[config.mk]
export PLATFORM = asap7
export DESIGN_NAME = nrisc_multiciclo
export DESIGN_NICKNAME = d
export VERILOG_FILES = /design/src/rtl/nrisc_multiciclo.sv
export SDC_FILE = /design/constraint.sdc
export NUM_CORES = 1
export LEC_CHECK = 0
export ABC_AREA = 1
export BUFFER_PORTS_ARGS = -buffer_cell BUFx4_ASAP7_75t_R
export CORE_ASPECT_RATIO = 0.8
export CORE_MARGIN = 1
export CORE_UTILIZATION = 54
export CORNER = BC
export CTS_CLUSTER_DIAMETER = 5
export DETAILED_ROUTE_END_ITERATION = 8
export PLACE_DENSITY = 0.9
export SLEW_MARGIN = 20
export SYNTH_ARGS = -nofsm -noshare
export SYNTH_HDL_FRONTEND = slang
export SYNTH_SLANG_ARGS = --single-unit
export TNS_END_PERCENT = 20
[constraint.sdc]
# times in ps, capacitances in fF
create_clock -name Clock -period 350 [get_ports Clock]
set_input_delay 70 -clock Clock [delete_from_list [all_inputs] [get_ports Clock]]
set_output_delay 70 -clock Clock [all_outputs]
set_load 1 [all_outputs]
[src/rtl/nrisc_multiciclo.sv]
`timescale 1ns/1ps
// nrisc_multiciclo: multi-cycle 8-bit-ISA core with req/ack instruction and data ports.
// Optional performance counters are built only when NRISC_PERF_EN is defined.
module nrisc_multiciclo #(
  parameter int DATA_W   = 8,
  parameter int ADDR_W   = 8,
  parameter int RESET_PC = 0
) (
  input  logic              Clock,
  input  logic              reset,
  output logic              imem_req,
  output logic [ADDR_W-1:0] imem_addr,
  input  logic [7:0]        imem_rdata,
  input  logic              imem_ack,
  output logic              dmem_req,
  output logic              dmem_we,
  output logic [ADDR_W-1:0] dmem_addr,
  output logic [DATA_W-1:0] dmem_wdata,
  input  logic [DATA_W-1:0] dmem_rdata,
  input  logic              dmem_ack,
  output logic [ADDR_W-1:0] pc_out,
  output logic              retire
`ifdef NRISC_PERF_EN
  ,
  output logic [31:0]       cycle_count,
  output logic [31:0]       instr_count
`endif
);

  typedef enum logic [1:0] {FETCH = 2'd0, EXEC = 2'd1, MEM = 2'd2, WB = 2'd3} state_t;

  localparam logic [2:0] OP_ADD  = 3'b000;
  localparam logic [2:0] OP_SUB  = 3'b001;
  localparam logic [2:0] OP_AND  = 3'b010;
  localparam logic [2:0] OP_ADDI = 3'b011;
  localparam logic [2:0] OP_LD   = 3'b100;
  localparam logic [2:0] OP_ST   = 3'b101;
  localparam logic [2:0] OP_BEQZ = 3'b110;
  localparam logic [2:0] OP_J    = 3'b111;
  localparam logic [ADDR_W-1:0] PC_ONE  = ADDR_W'(1);
  localparam logic [ADDR_W-1:0] PC_INIT = ADDR_W'(RESET_PC);
  localparam int RB_IDX_W = (DATA_W > 1) ? $clog2(DATA_W) : 1;

  function automatic logic [ADDR_W-1:0] sext_addr(input logic [4:0] v, input int w);
    logic [2:0] idx;
    for (int i = 0; i < ADDR_W; i++) begin
      idx = (i < w) ? 3'(i) : 3'(w - 1);
      sext_addr[i] = v[idx];
    end
  endfunction

  function automatic logic [DATA_W-1:0] sext_data(input logic [2:0] v);
    logic [1:0] idx;
    for (int i = 0; i < DATA_W; i++) begin
      idx = (i < 3) ? 2'(i) : 2'd2;
      sext_data[i] = v[idx];
    end
  endfunction

  // Register value used as an address: truncate or zero-extend to ADDR_W.
  function automatic logic [ADDR_W-1:0] to_addr(input logic [DATA_W-1:0] v);
    logic [RB_IDX_W-1:0] idx;
    for (int i = 0; i < ADDR_W; i++) begin
      idx = (i < DATA_W) ? RB_IDX_W'(i) : '0;
      to_addr[i] = (i < DATA_W) ? v[idx] : 1'b0;
    end
  endfunction

  state_t            state, next_state;
  logic [7:0]        ir;
  logic [ADDR_W-1:0] pc;
  logic [DATA_W-1:0] regs [4];
  logic [DATA_W-1:0] result;
  logic [DATA_W-1:0] alu;
  logic [2:0]        op;
  logic [1:0]        ra_idx, rb_idx;
  logic [DATA_W-1:0] ra_val, rb_val;

  assign op     = ir[7:5];
  assign ra_idx = ir[4:3];
  assign rb_idx = ir[2:1];
  assign ra_val = regs[ra_idx];
  assign rb_val = regs[rb_idx];

  assign imem_req   = (state == FETCH) && !reset;
  assign imem_addr  = pc;
  assign pc_out     = pc;
  assign dmem_req   = (state == MEM);
  assign dmem_we    = (state == MEM) && (op == OP_ST);
  assign dmem_addr  = to_addr(rb_val);
  assign dmem_wdata = ra_val;

  // ALU result for the register-writing opcodes.
  always_comb begin
    alu = ra_val;
    case (op)
      OP_ADD:  alu = ra_val + rb_val;
      OP_SUB:  alu = ra_val - rb_val;
      OP_AND:  alu = ra_val & rb_val;
      OP_ADDI: alu = ra_val + sext_data(ir[2:0]);
      default: alu = ra_val;
    endcase
  end

  // State register.
  always_ff @(posedge Clock) begin
    if (reset) state <= FETCH;
    else       state <= next_state;
  end

  // Next-state and retire decode.
  always_comb begin
    next_state = state;
    retire     = 1'b0;
    case (state)
      FETCH: begin
        if (imem_ack) next_state = EXEC;
        else          next_state = FETCH;
      end
      EXEC: begin
        case (op)
          OP_LD, OP_ST:  next_state = MEM;
          OP_BEQZ, OP_J: begin
            next_state = FETCH;
            retire     = 1'b1;
          end
          default:       next_state = WB;
        endcase
      end
      MEM: begin
        if (dmem_ack) begin
          next_state = (op == OP_ST) ? FETCH : WB;
          retire     = (op == OP_ST);
        end else begin
          next_state = MEM;
        end
      end
      WB: begin
        next_state = FETCH;
        retire     = 1'b1;
      end
      default: next_state = FETCH;
    endcase
  end

  // Datapath: IR, PC, result latch and register file.
  always_ff @(posedge Clock) begin
    if (reset) begin
      pc     <= PC_INIT;
      ir     <= 8'h00;
      result <= '0;
      for (int i = 0; i < 4; i++) regs[i] <= '0;
    end else begin
      case (state)
        FETCH: begin
          if (imem_ack) begin
            ir <= imem_rdata;
            pc <= pc + PC_ONE;
          end
        end
        EXEC: begin
          result <= alu;
          // PC already points past this instruction, so offsets add directly.
          if (op == OP_BEQZ && ra_val == '0) pc <= pc + sext_addr({2'b00, ir[2:0]}, 3);
          else if (op == OP_J)               pc <= pc + sext_addr(ir[4:0], 5);
        end
        MEM: begin
          if (dmem_ack && op == OP_LD) result <= dmem_rdata;
        end
        WB: regs[ra_idx] <= result;
        default: ;
      endcase
    end
  end

`ifdef NRISC_PERF_EN
  // Saturating cycle and retired-instruction counters.
  always_ff @(posedge Clock) begin
    if (reset) begin
      cycle_count <= 32'd0;
      instr_count <= 32'd0;
    end else begin
      if (cycle_count != 32'hFFFF_FFFF)           cycle_count <= cycle_count + 32'd1;
      if (retire && instr_count != 32'hFFFF_FFFF) instr_count <= instr_count + 32'd1;
    end
  end
`endif

endmodule

# After elaboration in Yosys (flattened, before gate mapping)

Memories as Yosys holds them, arrays and structs flattened. A register that Yosys moved wholly into a read port is not among the register bits.
Index checks and enable logic that the tools add are counted.

RAM bits: 32
Bits of input ports: 20
Logic and storage cells: 68
Flip-flop bits (word level): 26
Memories: 1
Output and inout port bits: 36

Memory list:

| memory | words | width | read ports | clocked after Yosys merged registers in | wr ports | RTL line | RTL |
|---|---|---|---|---|---|---|---|
| regs   | 4     | 8     | 2          | 2                                       | 4        | 72       | `logic [DATA_W-1:0] regs [4];` |

Equal/unequal tests: 13
Reduce and logical (&&, ||, !) cells: 16
Muxes and demuxes: 27
Bitwise logic cells: 1
Add/sub/neg operators: 6

Operators by type and width:

| cell                                                 | count |
|---|---|
| two-way mux 8 bit                                    | 5 |
| adder 8 bit                                          | 4 |
| case mux 8 bit (2 select lines)                      | 2 |
| case mux 8 bit (4 select lines)                      | 1 |
| two-way mux 2 bit                                    | 7 |
| equality test 3 bit (second input constant)          | 4 |
| two-way mux 1 bit                                    | 9 |
| adder 8 x 1 -> 8 bit (second input constant)         | 1 |
| bitwise AND 8 bit                                    | 1 |
| zero test 8 bit                                      | 1 |
| case mux 2 bit (4 select lines)                      | 1 |
| OR reduction 8 bit                                   | 1 |
| subtractor 8 bit                                     | 1 |
| equality test 3 x 2 -> 1 bit (second input constant) | 2 |
| equality test 2 bit (second input constant)          | 2 |
| logical AND 1 bit                                    | 4 |
| case mux 2 bit (2 select lines)                      | 1 |
| AND reduction 2 bit                                  | 2 |
| nonzero test 2 bit                                   | 2 |
| OR reduction 2 bit                                   | 2 |
| equality test 3 x 1 -> 1 bit (second input constant) | 1 |
| zero test 3 bit                                      | 1 |
| != test 3 bit (second input constant)                | 1 |
| case mux 1 bit (3 select lines)                      | 1 |
| other kinds (6)                                      | 6 |

# Longest topological paths before layout

Gate-level depths: netlist (run 1).

Depth in word-level cells: 6
Depth in mapped cells: 21
Mapped depth without buffers: 19

# Worst setup path before layout (run 1)

Ideal clock, no wire load.

Path kind: register to register
Start point: register (tool-made name)
End point: register pc[7], in the netlist imem_addr[7]
Cell stages (with the launch flop): 18
Arrival time: 364.0 ps
Library setup time: 15.0 ps
Setup slack: -29.0 ps
Data required time: 335.0 ps
Buffers on the path: 1
Clock period less this slack: 379.0 ps
Cells stage by stage: DFFHQNx1 INVx3 BUFx4f AO21x1 OAI22x1 AND4x1 NAND2x1 NOR2x1 AND2x2 OA21x2 FAx1 FAx1 FAx1 FAx1 XNOR2x2 NAND2x1 OAI21x1 AOI21x1

RTL lines:

| what                 | RTL line | RTL |
|---|---|---|
| to (signal assigned) | 158      | `pc <= pc + PC_ONE;` |
| to (signal assigned) | 164      | `if (op == OP_BEQZ && ra_val == '0) pc <= pc + sext_addr({2'b00, ir[2:0]}, 3);` |
| to (signal assigned) | 165      | `else if (op == OP_J) pc <= pc + sext_addr(ir[4:0], 5);` |
| to (decl)            | 71       | `logic [ADDR_W-1:0] pc;` |

==> results of run 1 <==
==> state kept, by name (all words and copies together) (netlist names), named ones only <==
name,flops
regs,32
imem_addr,8
result,8
ir,8
state,2
==> metrics by stage <==
step                      TNS (ps)  std cells  cell area [µm²]  utilization, %
after floorplan              -25.4        512             62.1               -
after global placement       -8.61        641             69.9            62.0
after detailed placement     -19.8        641             69.9            62.0
after CTS                    -13.0        657             72.2            64.0
after global routing         -48.3        657             72.2            64.0
final                        -18.0        657             72.2            64.0
==> routing by layer <==
metal,share of wire (%),up-vias
M1,-,1809
M2,35,2601
M3,47,414
M7,0,-
M5,2.9,0
M4,15,51
M6,0,0
==> cell type report <==
cell class | instances | area [µm²]
Multi-Input combinational cell | 329 | 36.6
Sequential cell | 62 | 18.1
Tap cell | 70 | 2.04
Inverter | 95 | 4.72
Clock buffer | 13 | 2.06
Timing Repair Buffer | 85 | 8.44
Clock inverter | 3 | 0.219
Fill cell | 558 | 40.6
==> power by group through the flow <==
stage	logic, mW	clock network [mW]	registers [mW]
2_1_floorplan	0.349	0	0.321
3_3_place_gp	0.422	0	0.324
3_5_place_dp	0.427	0	0.325
4_1_cts	0.429	0.265	0.316
5_1_grt	0.445	0.272	0.316
6_report	0.430	0.265	0.316
==> path summary, 6_finish.rpt <==
| kind | startpoint | end | slack [ps] |
|---|---|---|---|
| max | flop | imem_addr[7] | -15 |
| min reg2reg | imem_addr[7] | imem_addr[7] | 42 |
| max reg2reg | flop | imem_addr[7] | -15 |
| min | imem_rdata[7] | ir[7] | 42 |
==> what timing repair did <==
action / in CTS / in global routing
resized for setup: 1 / 1
setup buffers: 0 / 0
setup endpoints to repair: 1 / 6
pin swaps: 2 / 9
hold endpoints to repair: 0 / 0
==> synthesized netlist by cell type, types with 3 or more instances <==
cell type	instances
OAI21x1	26
OAI22x1	4
INVx3	3
AO21x1	40
XNOR2x1	3
AND4x1	3
INVx1	83
AND2x2	8
AOI21x1	31
FAx1	9
AND3x1	18
BUFx2	17
AO21x2	3
DFFHQNx1	62
INVx2	3
NAND2x1	25
NOR2x1	44
NOR2x2	13
BUFx6f	3
AO22x1	33
OA211x2	5
XOR2x2	4
OA21x2	37
INVx4	3
==> layout by cell type (no fill, tap or decap), drive strengths merged <==
cell type  synthesis  layout
OA21              37      37
AOI21             31      31
OAI22              4       4
AOI221             2       2
AND4               3       3
XNOR2              5       5
AND3              18      18
NOR3               1       1
AO21              43      43
FA                 9       9
OA211              5       5
AO22              33      33
OA22               2       2
OR4                1       1
BUF               26      98
AO32               2       2
XOR2               5       5
INV               95      98
OR2                2       2
OR5                1       1
DFFHQN            62      62
OAI21             26      26
NAND2             27      27
AO221              1       1
AND2               9       9
NAND3              3       3
OR3                2       2
NOR2              57      57
==> kinds of logic after synthesis <==
group,count (synthesis),share of synthesized area (%)
buffers and inverters,121,11.8
DFF,62,29.1
adders and majority gates,9,2.96
and+or+nand+nor,124,19.9
AOI/OAI and AO/OA,186,33.5
xor gates and xnor gates,10,2.68
==> out/metrics.csv, run 1 <==
stage;metric;value;unit
pwr;pwr-share-clk;26.2;%
setup_path;cp_max_fo;9;
clock_network;h-tree-depth;3;
setup_path;critical_path.top_delay_family;adder cells;
sta;slew-limit-headroom;75.2;%
clock_network;numCtsBuffers;9;
pwr;p_sw_share;35.2;%
yosys;synth_cell_types;45;
setup_path;path_common_cell;FAx1;
die;io_pins;56;
sta;fin_skew;3.11;ps
yosys;synth_nets;541;
route;wire_per_inst;2.12;µm
grt;grt_use_m4;3.81;%
route;vias_per_cell;7.42;
flow_run;max_cap_viol_count;0;
pwr;power_switching;0.356;mW
sta;report.final.hold_viol_count;0;
placement;dp_hpwl;1.11;mm
yosys;synthesis.instances;512;
setup_path;path_class;reg -> reg;
setup_path;path_buf_inv;2;
yosys;yosysTopAreaCellShare;29.1;%
die;rows;35;
yosys;synthFlopType;DFFHQNx1;
route;ant_nets;0;
yosys;ys_async_sr_fraction;0;%
final_layout;drive_above_1_share;33.2;%
yosys;synth_area;62.0;µm²
status;violations;setup timing;
clock_network;path_clk_slew;16;ps
route;firstDrtPassIters;3;
yosys;avgSynthCellArea;0.121;µm²
grt;grt_pass1_vias;4453;
setup_path;cp_cell_sequence;INVx3 > AO21x1 > AOI21x1 > NOR2x2 > INVx5 > AND4x1 > NAND2x1 > NOR2x1 > AND2x2 > OA21x2 > FAx1 > FAx1 > FAx1 > FAx1 > XNOR2x2 > NAND2x1 > OAI21x1 > AOI21x1;
setup_path;cp-end-kind;flop;
sta;worstMarginPinSlew;79.3;ps
setup_path;cpPeakStageDelay;48;ps
route;wl_m4;209;µm
placement;pre_cts_ws;-17.2;ps
clock_network;worstSkewPairLatency;47;ps
yosys;synth-seq-area-share;29.1;%
grt;grt_util_all_layers;10.6;%
status;outcome;complete, but fails checks;
sta;setup_viol;2;
setup_path;path_depth;18;
pwr;pwr-share-comb;42.6;%
route;totalWireLength;1.40;mm
yosys;synth.area.top_cells;DFFHQNx1 29%, AO22x1 7.0%, NOR2x1 6.2%, OA21x2 6.1%, INVx1 5.9%;
setup_path;cp_data_required_time;388;ps
die;core-area;113;µm²
worst_hold_path;hp-class;in -> reg;
final_layout;final_nets;611;
setup_path;cp.arrival;403;ps
clock_network;cts_tree;built;
route;drc;0;
placement;io_buffer_count;55;
grt;use_m2;25.1;%
sta;slew_violations;0;
sta;period_share;104;%
clock_network;cts-root-buf;BUFx4;
grt;grt_max_degree;18;
grt;grt_util_m3;20.0;%
route;vias;4875;
grt;busiest_layer;M2;
sta;max_freq;2.74;GHz
pwr;p_int;0.654;mW
clock_network;cts.sinks;62;
route;drt_iter0_markers;76;
sta;worst_hold_slack;41.9;ps
yosys;yosys.area.top_type;DFFHQNx1;
die;start_util;55.0;%
die;die_y;11.6;µm
clock_network;cts_buffer_depth;2;
route;m3RoutedLength;657;µm
worst_hold_path;whs_path_depth;2;
pwr;power.density;14000;mW/mm²
placement;place.gp.congestion;0.664;
clock_network;cts_hold_buf;0;
grt;gr-total-overflow;0;
pwr;power;1.01;mW
final_layout;diodes;0;
setup_path;cpMaxStageDelayCell;DFFHQNx2;
sta;period_minus_slack;365;ps
pwr;ir_drop;0.00387;V
route;wl_m2;487;µm
yosys;synth-seq-cells;62;
die;die_w;14.0;µm
die;dieArea;162;µm²
setup_path;startpoint_type;flop;
setup_path;reg2reg_depth;18;
grt;grt_pass1_wl;2.17;mm
pwr;seq_power_share;31.2;%
pwr;total_leakage_power;47.0;nW
sta;setup_slack;-14.6;ps
yosys;synth_warnings;1;
sta;rsz0062_at_grt;true;
final_layout;area_growth;16.4;%
No activity file was read; power rests on OpenSTA's default activity.
==> run 2: changes to the inputs <==
--- a/config.mk
+++ b/config.mk
@@ -5,7 +5,7 @@
 export SDC_FILE = /design/constraint.sdc
 export NUM_CORES = 1
 export LEC_CHECK = 0
-export ABC_AREA = 1
+export ABC_AREA = 0
 export BUFFER_PORTS_ARGS = -buffer_cell BUFx4_ASAP7_75t_R
 export CORE_ASPECT_RATIO = 0.8
 export CORE_MARGIN = 1
==> run 2 against run 1 <==
  * The flow still finishes with violations (setup timing)
  * Setup slack worse by 29 ps
  * Sequential cell count stayed put
  * Maximum frequency is 7.3% lower
  * Sequential share of layout area is 0.53 points lower
  * Synthesized cell count grew 2.5%
  * Register-to-register slack lost 29 ps
  * Global-route usage is 1.3 points higher
  * Clock skew is 0.14 ps higher
  * Routed wire length grew 12%
  * Critical path type unchanged
  * Largest cell class unchanged
==> out/metrics.csv, run 2 <==
stage;metric;value;unit;change
placement;dp_hpwl;1.16;mm;+4.9%
yosys;synth_area;62.4;µm²;+0.61%
placement;io_buffer_count;55;;unchanged
route;vias_per_cell;7.71;;+3.9%
yosys;synth_cell_types;42;;-6.7%
sta;setup_slack;-43.3;ps;-28.7 ps
status;outcome;complete, but fails checks;;
setup_path;startpoint_type;flop;;
sta;slew-limit-headroom;72.9;%;-2.3 points
yosys;avgSynthCellArea;0.119;µm²;-1.9%
sta;setup_viol;7;;+5
clock_network;numCtsBuffers;9;;unchanged
route;vias;5113;;+4.9%
final_layout;mostFrequentLayoutCells;64 x BUFx4, 62 x DFFHQNx1, 59 x INVx1;;
final_layout;drive_above_1_share;42.0;%;+8.8 points
placement;place.gp.congestion;0.633;;-4.7%
die;start_util;55.1;%;+0.086 points
clock_network;cts_tree;built;;
final_layout;largest_register_ffs;32;;unchanged
sta;period_minus_slack;393;ps;+28.7 ps
route;drt_iter0_markers;111;;+46%
die;die_y;11.6;µm;+0.26%
setup_path;cp.arrival;432;ps;+30 ps
clock_network;worstSkewPairLatency;48;ps;about the same
pwr;ir_drop;0.00520;V;+35%
yosys;synth.area.top_cells;DFFHQNx1 29%, OA211x2 10%, NAND2x1 6.0%, OAI21x1 6.0%, BUFx2 6.0%;;
die;die_w;14.0;µm;+0.26%
yosys;synth_common_cells;62 x DFFHQNx1, 61 x INVx1, 56 x OA211x2, 51 x BUFx2, 43 x NAND2x1;;
clock_network;cts.sinks;62;;unchanged
yosys;yosysTopAreaCellShare;29.0;%;-0.18 points
setup_path;cp_data_required_time;389;ps;about the same
pwr;power;1.07;mW;+5.6%
die;dieArea;163;µm²;+0.52%
sta;worst_hold_slack;36.1;ps;-5.78 ps
setup_path;r2r-end;imem_addr[7];;
pwr;total_leakage_power;52.5;nW;+12%
grt;grt_pass1_vias;4770;;+7.1%
final_layout;postLayoutCoreUtil;65.0;%;+0.99 points
die;core-area;113;µm²;+0.45%
grt;grt_pass1_wl;2.42;mm;+11%
yosys;synth-seq-cells;62;;unchanged
setup_path;reg2reg_depth;15;;-3
sta;worstMarginPinSlew;86.6;ps;+7.34 ps
clock_network;h-tree-depth;3;;unchanged
route;ant_nets;0;;unchanged
yosys;synthesis.instances;525;;+2.5%
final_layout;diodes;0;;unchanged
clock_network;path_clk_slew;18;ps;about the same
final_layout;mostFrequentLayoutCell;BUFx4;;
yosys;yosys.area.top_type;DFFHQNx1;;
route;totalWireLength;1.56;mm;+12%
yosys;synthFlopType;DFFHQNx1;;
clock_network;cts_buffer_depth;2;;unchanged
yosys;synth.most_common_cell;DFFHQNx1;;
route;firstDrtPassIters;4;;+1
yosys;ys_async_sr_fraction;0;%;unchanged
final_layout;area_growth;18.0;%;
die;rows;35;;unchanged
setup_path;cp-end-kind;flop;;
yosys;synth-seq-area-share;29.0;%;-0.18 points
setup_path;rrSetupSlack;-43;ps;-29 ps
pwr;power.density;14500;mW/mm²;+3.5%
die;io_pins;56;;unchanged
sta;rsz0062_at_grt;true;;
grt;grt_util_all_layers;11.9;%;+1.3 points
setup_path;path_class;reg -> reg;;
yosys;synth_warnings;1;;unchanged
sta;fin_skew;3.26;ps;+0.145 ps
final_layout;stdcell_count;663;;+0.91%
yosys;synth_nets;554;;+2.4%
sta;slew_violations;0;;unchanged
worst_hold_path;hp-class;reg -> reg;;
flow_run;max_cap_viol_count;0;;unchanged
route;drc;0;;unchanged
clock_network;cts-root-buf;BUFx4;;
final_layout;final_nets;617;;+0.98%
sta;max_freq;2.54;GHz;-7.3%
grt;grt_max_degree;29;;+11
clock_network;cts_setup_buffers;0;;unchanged
grt;gr-total-overflow;0;;unchanged
final_layout;top_register;regs;;
placement;place_inst;647;;+0.94%
route;wire_per_inst;2.35;µm;+11%
setup_path;cp_max_fo;17;;+8
status;violations;setup timing;;
sta;report.final.hold_viol_count;0;;unchanged
setup_path;critical_path.endpoint;imem_addr[7];;
sta;period_share;112;%;+8.2 points
## run 2: cell types whose count changed in the layout (fill, tap and decap cells not counted), moves of 18 or more
cell	previous run	this run
INVx1	83	59
BUFx3	26	53
OA21x2	37	17
OR3x1	2	41
NOR2x1	44	15
NAND2x1	25	43
AO22x1	33	1
AOI21x1	31	2
OA211x2	5	56
## run 2: metal layers
metal | global-route usage [%] | vias up | wire (µm)
M6 | 0 | 0 | 6
M7 | 0 | - | 0
M1 | - | 1905 | -
M2 | 27.7 | 2680 | 520
M5 | 2.84 | 4 | 48
M4 | 4.41 | 66 | 259
M3 | 22.9 | 458 | 723
## run 2: worst min-delay path by stage
stage | from | end | slack (ps) | cells past startpoint
after CTS | regs[3][6] | regs[3][6] | 36 | 1
after global placement | regs[3][5] | regs[3][5] | 35 | 1
after detailed placement | regs[3][6] | regs[3][6] | 36 | 1
after floorplan | regs[3][6] | regs[3][6] | 35 | 1
after global routing | regs[3][6] | regs[3][6] | 38 | 1
final | regs[3][6] | regs[3][6] | 36 | 1
## run 2: final cells by class
cell class / count / area [µm²]
flip-flops and latches: 62 / 18.1
repair buffers: 112 / 11.1
fillers: 508 / 39.6
clock buffers: 14 / 2.70
clock inverters: 2 / 0.219
multi-input cells: 341 / 36.8
well taps: 70 / 2.04
inverters: 62 / 2.77
## run 2: metrics by stage
stage	setup WS, ps	cell area, µm²	setup TNS (ps)
CTS	-42.3	73.5	-139
global placement	-31.6	70.3	-126
global route	-55.5	73.7	-222
detailed placement	-42.4	70.3	-169
finish	-43.3	73.7	-163
floorplan	-44.1	62.7	-236
## run 2: power by group
part / switching [mW] / internal (mW)
combinational: 0.201 / 0.210
sequential: 0.0241 / 0.296
clock: 0.117 / 0.218
## run 2: critical path: stages, from the launching register on
cell      delay [ps]
DFFHQNx1          40
BUFx6f            21
NAND2x1            7
OA211x2           27
OR4x1             26
OR5x1             33
OR4x2             39
OAI21x1           15
AOI21x1           12
FAx1              26
FAx1              24
FAx1              28
FAx1              24
XNOR2x2           27
OR3x1             13
AND3x1            19
## run 2: cell families (layout without fill, tap and decap cells)
group / Yosys count / after routing / synth area share, %
xor+xnor: 7 / 7 / 1.82
fa+ha+maj: 11 / 11 / 3.36
simple gates: 161 / 161 / 23.6
flops: 62 / 62 / 29.0
compound gates: 162 / 162 / 29.9
buf+inv: 122 / 190 / 12.3
## run 2: repair_timing
action                                  in CTS  in global routing
pin swaps                                    5                  2
hold buffers                                 0                  0
gates resized for setup                      4                  3
endpoints found under the setup margin       7                  8
==> run 3: changes to the inputs <==
--- a/config.mk
+++ b/config.mk
@@ -7,13 +7,15 @@
 export LEC_CHECK = 0
 export ABC_AREA = 0
 export BUFFER_PORTS_ARGS = -buffer_cell BUFx4_ASAP7_75t_R
+export CELL_PAD_IN_SITES_DETAIL_PLACEMENT = 0
+export CELL_PAD_IN_SITES_GLOBAL_PLACEMENT = 2
 export CORE_ASPECT_RATIO = 0.8
 export CORE_MARGIN = 1
-export CORE_UTILIZATION = 54
+export CORE_UTILIZATION = 34
 export CORNER = BC
 export CTS_CLUSTER_DIAMETER = 5
 export DETAILED_ROUTE_END_ITERATION = 8
-export PLACE_DENSITY = 0.9
+export PLACE_DENSITY = 0.89
 export SLEW_MARGIN = 20
 export SYNTH_ARGS = -nofsm -noshare
 export SYNTH_HDL_FRONTEND = slang
==> run 3 against run 2 <==
  * First-iteration DRC count up 9.9%
  * Sequential share of layout area down 0.17 points
  * Non-clock buffer count up 8
  * The flow still finishes with violations (setup timing)
  * Critical path type unchanged
  * Global-route usage down 4.1 points
  * Die area up 49%
  * Sequential cell count unchanged
  * Design area up 0.69%
  * Clock skew down 0.55 ps
  * Combinational power about the same
  * Highest routed layer is now M5
  * Clock-buffer cell count up 1
  * Critical endpoint unchanged
==> out/metrics.csv, run 3 (same netlist as run 2, synthesis figures left out) <==
stage;metric;value;unit;change
sta;setup_viol;7;;unchanged
sta;report.final.hold_viol_count;0;;unchanged
sta;fin_skew;2.71;ps;-0.548 ps
clock_network;worstSkewPairLatency;47;ps;about the same
route;wire_per_inst;2.25;µm;-4.1%
setup_path;cp.arrival;426;ps;-6 ps
setup_path;cp-end-kind;flop;;
clock_network;cts_buffer_depth;2;;unchanged
placement;place.gp.congestion;0.595;;-5.9%
pwr;power.density;13800;mW/mm²;-4.7%
setup_path;cpPeakStageDelay;41;ps;about the same
setup_path;path_common_cell;FAx1;;
route;drt_iter0_markers;122;;+9.9%
sta;worst_hold_slack;35.9;ps;-0.243 ps
status;violations;setup timing;;
clock_network;path_clk_slew;17;ps;about the same
route;firstDrtPassIters;4;;unchanged
clock_network;h-tree-depth;3;;unchanged
final_layout;mostFrequentLayoutCell;BUFx4;;
clock_network;cts_hold_buf;0;;unchanged
final_layout;final_nets;625;;+1.3%
clock_network;cts-root-buf;BUFx4;;
sta;slew_violations;0;;unchanged
die;die_y;14.1;µm;+22%
final_layout;diodes;0;;unchanged
grt;grt_util_all_layers;7.79;%;-4.1 points
pwr;total_leakage_power;52.3;nW;-0.30%
grt;grt_pass1_vias;4580;;-4.0%
setup_path;path_class;reg -> reg;;
placement;pre_cts_ws;-40.4;ps;+2.00 ps
sta;worstMarginPinSlew;81.9;ps;-4.75 ps
placement;io_buffer_count;55;;unchanged
setup_path;startpoint_type;flop;;
final_layout;largest_register_ffs;32;;unchanged
die;core-area;180;µm²;+59%
die;die_w;17.1;µm;+22%
grt;grt_pass1_wl;2.38;mm;-1.6%
final_layout;mostFrequentLayoutCells;64 x BUFx4, 62 x DFFHQNx1, 60 x BUFx3;;
final_layout;top_register;regs;;
grt;gr-total-overflow;0;;unchanged
setup_path;cp_data_required_time;389;ps;about the same
final_layout;drive_above_1_share;42.4;%;+0.44 points
flow_run;max_cap_viol_count;0;;unchanged
route;vias;4997;;-2.3%
route;vias_per_cell;7.25;;-6.0%
die;rows;44;;+26%
status;outcome;complete, but fails checks;;
final_layout;area_growth;18.8;%;
route;ant_nets;0;;unchanged
die;start_util;34.7;%;-20 points
sta;rsz0062_at_grt;true;;
setup_path;cp_max_fo;17;;unchanged
pwr;ir_drop;0.00315;V;-39%
worst_hold_path;hp-class;reg -> reg;;
setup_path;cpMaxStageDelayCell;DFFHQNx1;;
route;drc;0;;unchanged
sta;max_freq;2.58;GHz;+1.6%
die;dieArea;242;µm²;+49%
placement;dp_hpwl;1.23;mm;+5.8%
sta;period_share;111;%;-1.8 points
clock_network;cts_setup_buffers;0;;unchanged
sta;period_minus_slack;387;ps;-6.16 ps
setup_path;path_buf_inv;1;;unchanged
route;totalWireLength;1.55;mm;-0.39%
clock_network;numCtsBuffers;9;;unchanged
sta;setup_slack;-37.1;ps;+6.16 ps
setup_path;cp_cell_sequence;BUFx6f > NAND2x1 > OA211x2 > OR4x1 > OR5x1 > OR4x2 > OAI21x1 > AOI21x1 > FAx1 > FAx1 > FAx1 > FAx1 > XNOR2x2 > OR3x1 > AND3x1;;
sta;slew-limit-headroom;74.4;%;+1.5 points
grt;grt_max_degree;29;;unchanged
clock_network;cts_tree;built;;
clock_network;cts.sinks;62;;unchanged
die;io_pins;56;;unchanged
setup_path;critical_path.top_delay_family;simple AND/OR/NAND/NOR gates;;
## run 3: metal layers
| metal | wire, µm | track usage, % | up-vias |
|---|---|---|---|
| M2 | 640 | 19.3 | 2673 |
| M1 | - | - | 1920 |
| M4 | 187 | 2.78 | 50 |
| M5 | 42 | 1.59 | 0 |
| M3 | 681 | 14.2 | 354 |
| M6 | 0 | 0 | 0 |
| M7 | 0 | 0 | - |
## run 3: area by class of cell
cell class / instances / area [µm²]
Clock inverter: 1 / 0.117
Timing Repair Buffer: 120 / 11.6
Fill cell: 863 / 105
Inverter: 62 / 2.77
Tap cell: 88 / 2.57
Multi-Input combinational cell: 341 / 36.7
Clock buffer: 15 / 2.38
Sequential cell: 62 / 18.1
## run 3: final timing paths
| path | startpoint | endpoint | slack [ps] | cells past startpoint |
|---|---|---|---|---|
| max reg2reg | flop | imem_addr[7] | -37 | 15 |
| max | flop | imem_addr[7] | -37 | 15 |
| min reg2reg | regs[3][3] | regs[3][3] | 36 | 1 |
| min | regs[3][3] | regs[3][3] | 36 | 1 |
## run 3: power breakdown
group | internal [mW] | switching, mW | leakage (nW) | total (mW)
combinational | 0.215 | 0.199 | 40.0 | 0.414
clock | 0.179 | 0.109 | 2.19 | 0.289
sequential | 0.296 | 0.0243 | 10.1 | 0.320
total | 0.690 | 0.333 | 52.3 | 1.02
## run 3: per-stage QoR
| step | cell area, µm² | util [%] | total power, mW | cells | setup TNS [ps] |
|---|---|---|---|---|---|
| after floorplan | 62.7 | - | 0.652 | 525 | -236 |
| after global placement | 71.6 | 39.9 | 0.740 | 673 | -141 |
| after detailed placement | 71.6 | 39.9 | 0.742 | 673 | -164 |
| after CTS | 74.1 | 41.3 | 1.02 | 689 | -143 |
| after global routing | 74.2 | 41.3 | 1.05 | 689 | -219 |
| final | 74.2 | 41.3 | 1.02 | 689 | -138 |
## run 3: timing repair
| action | in CTS | in global routing |
|---|---|---|
| gates resized for setup | 1 | 2 |
| pin swaps | 5 | 1 |
| setup endpoints to repair | 7 | 8 |
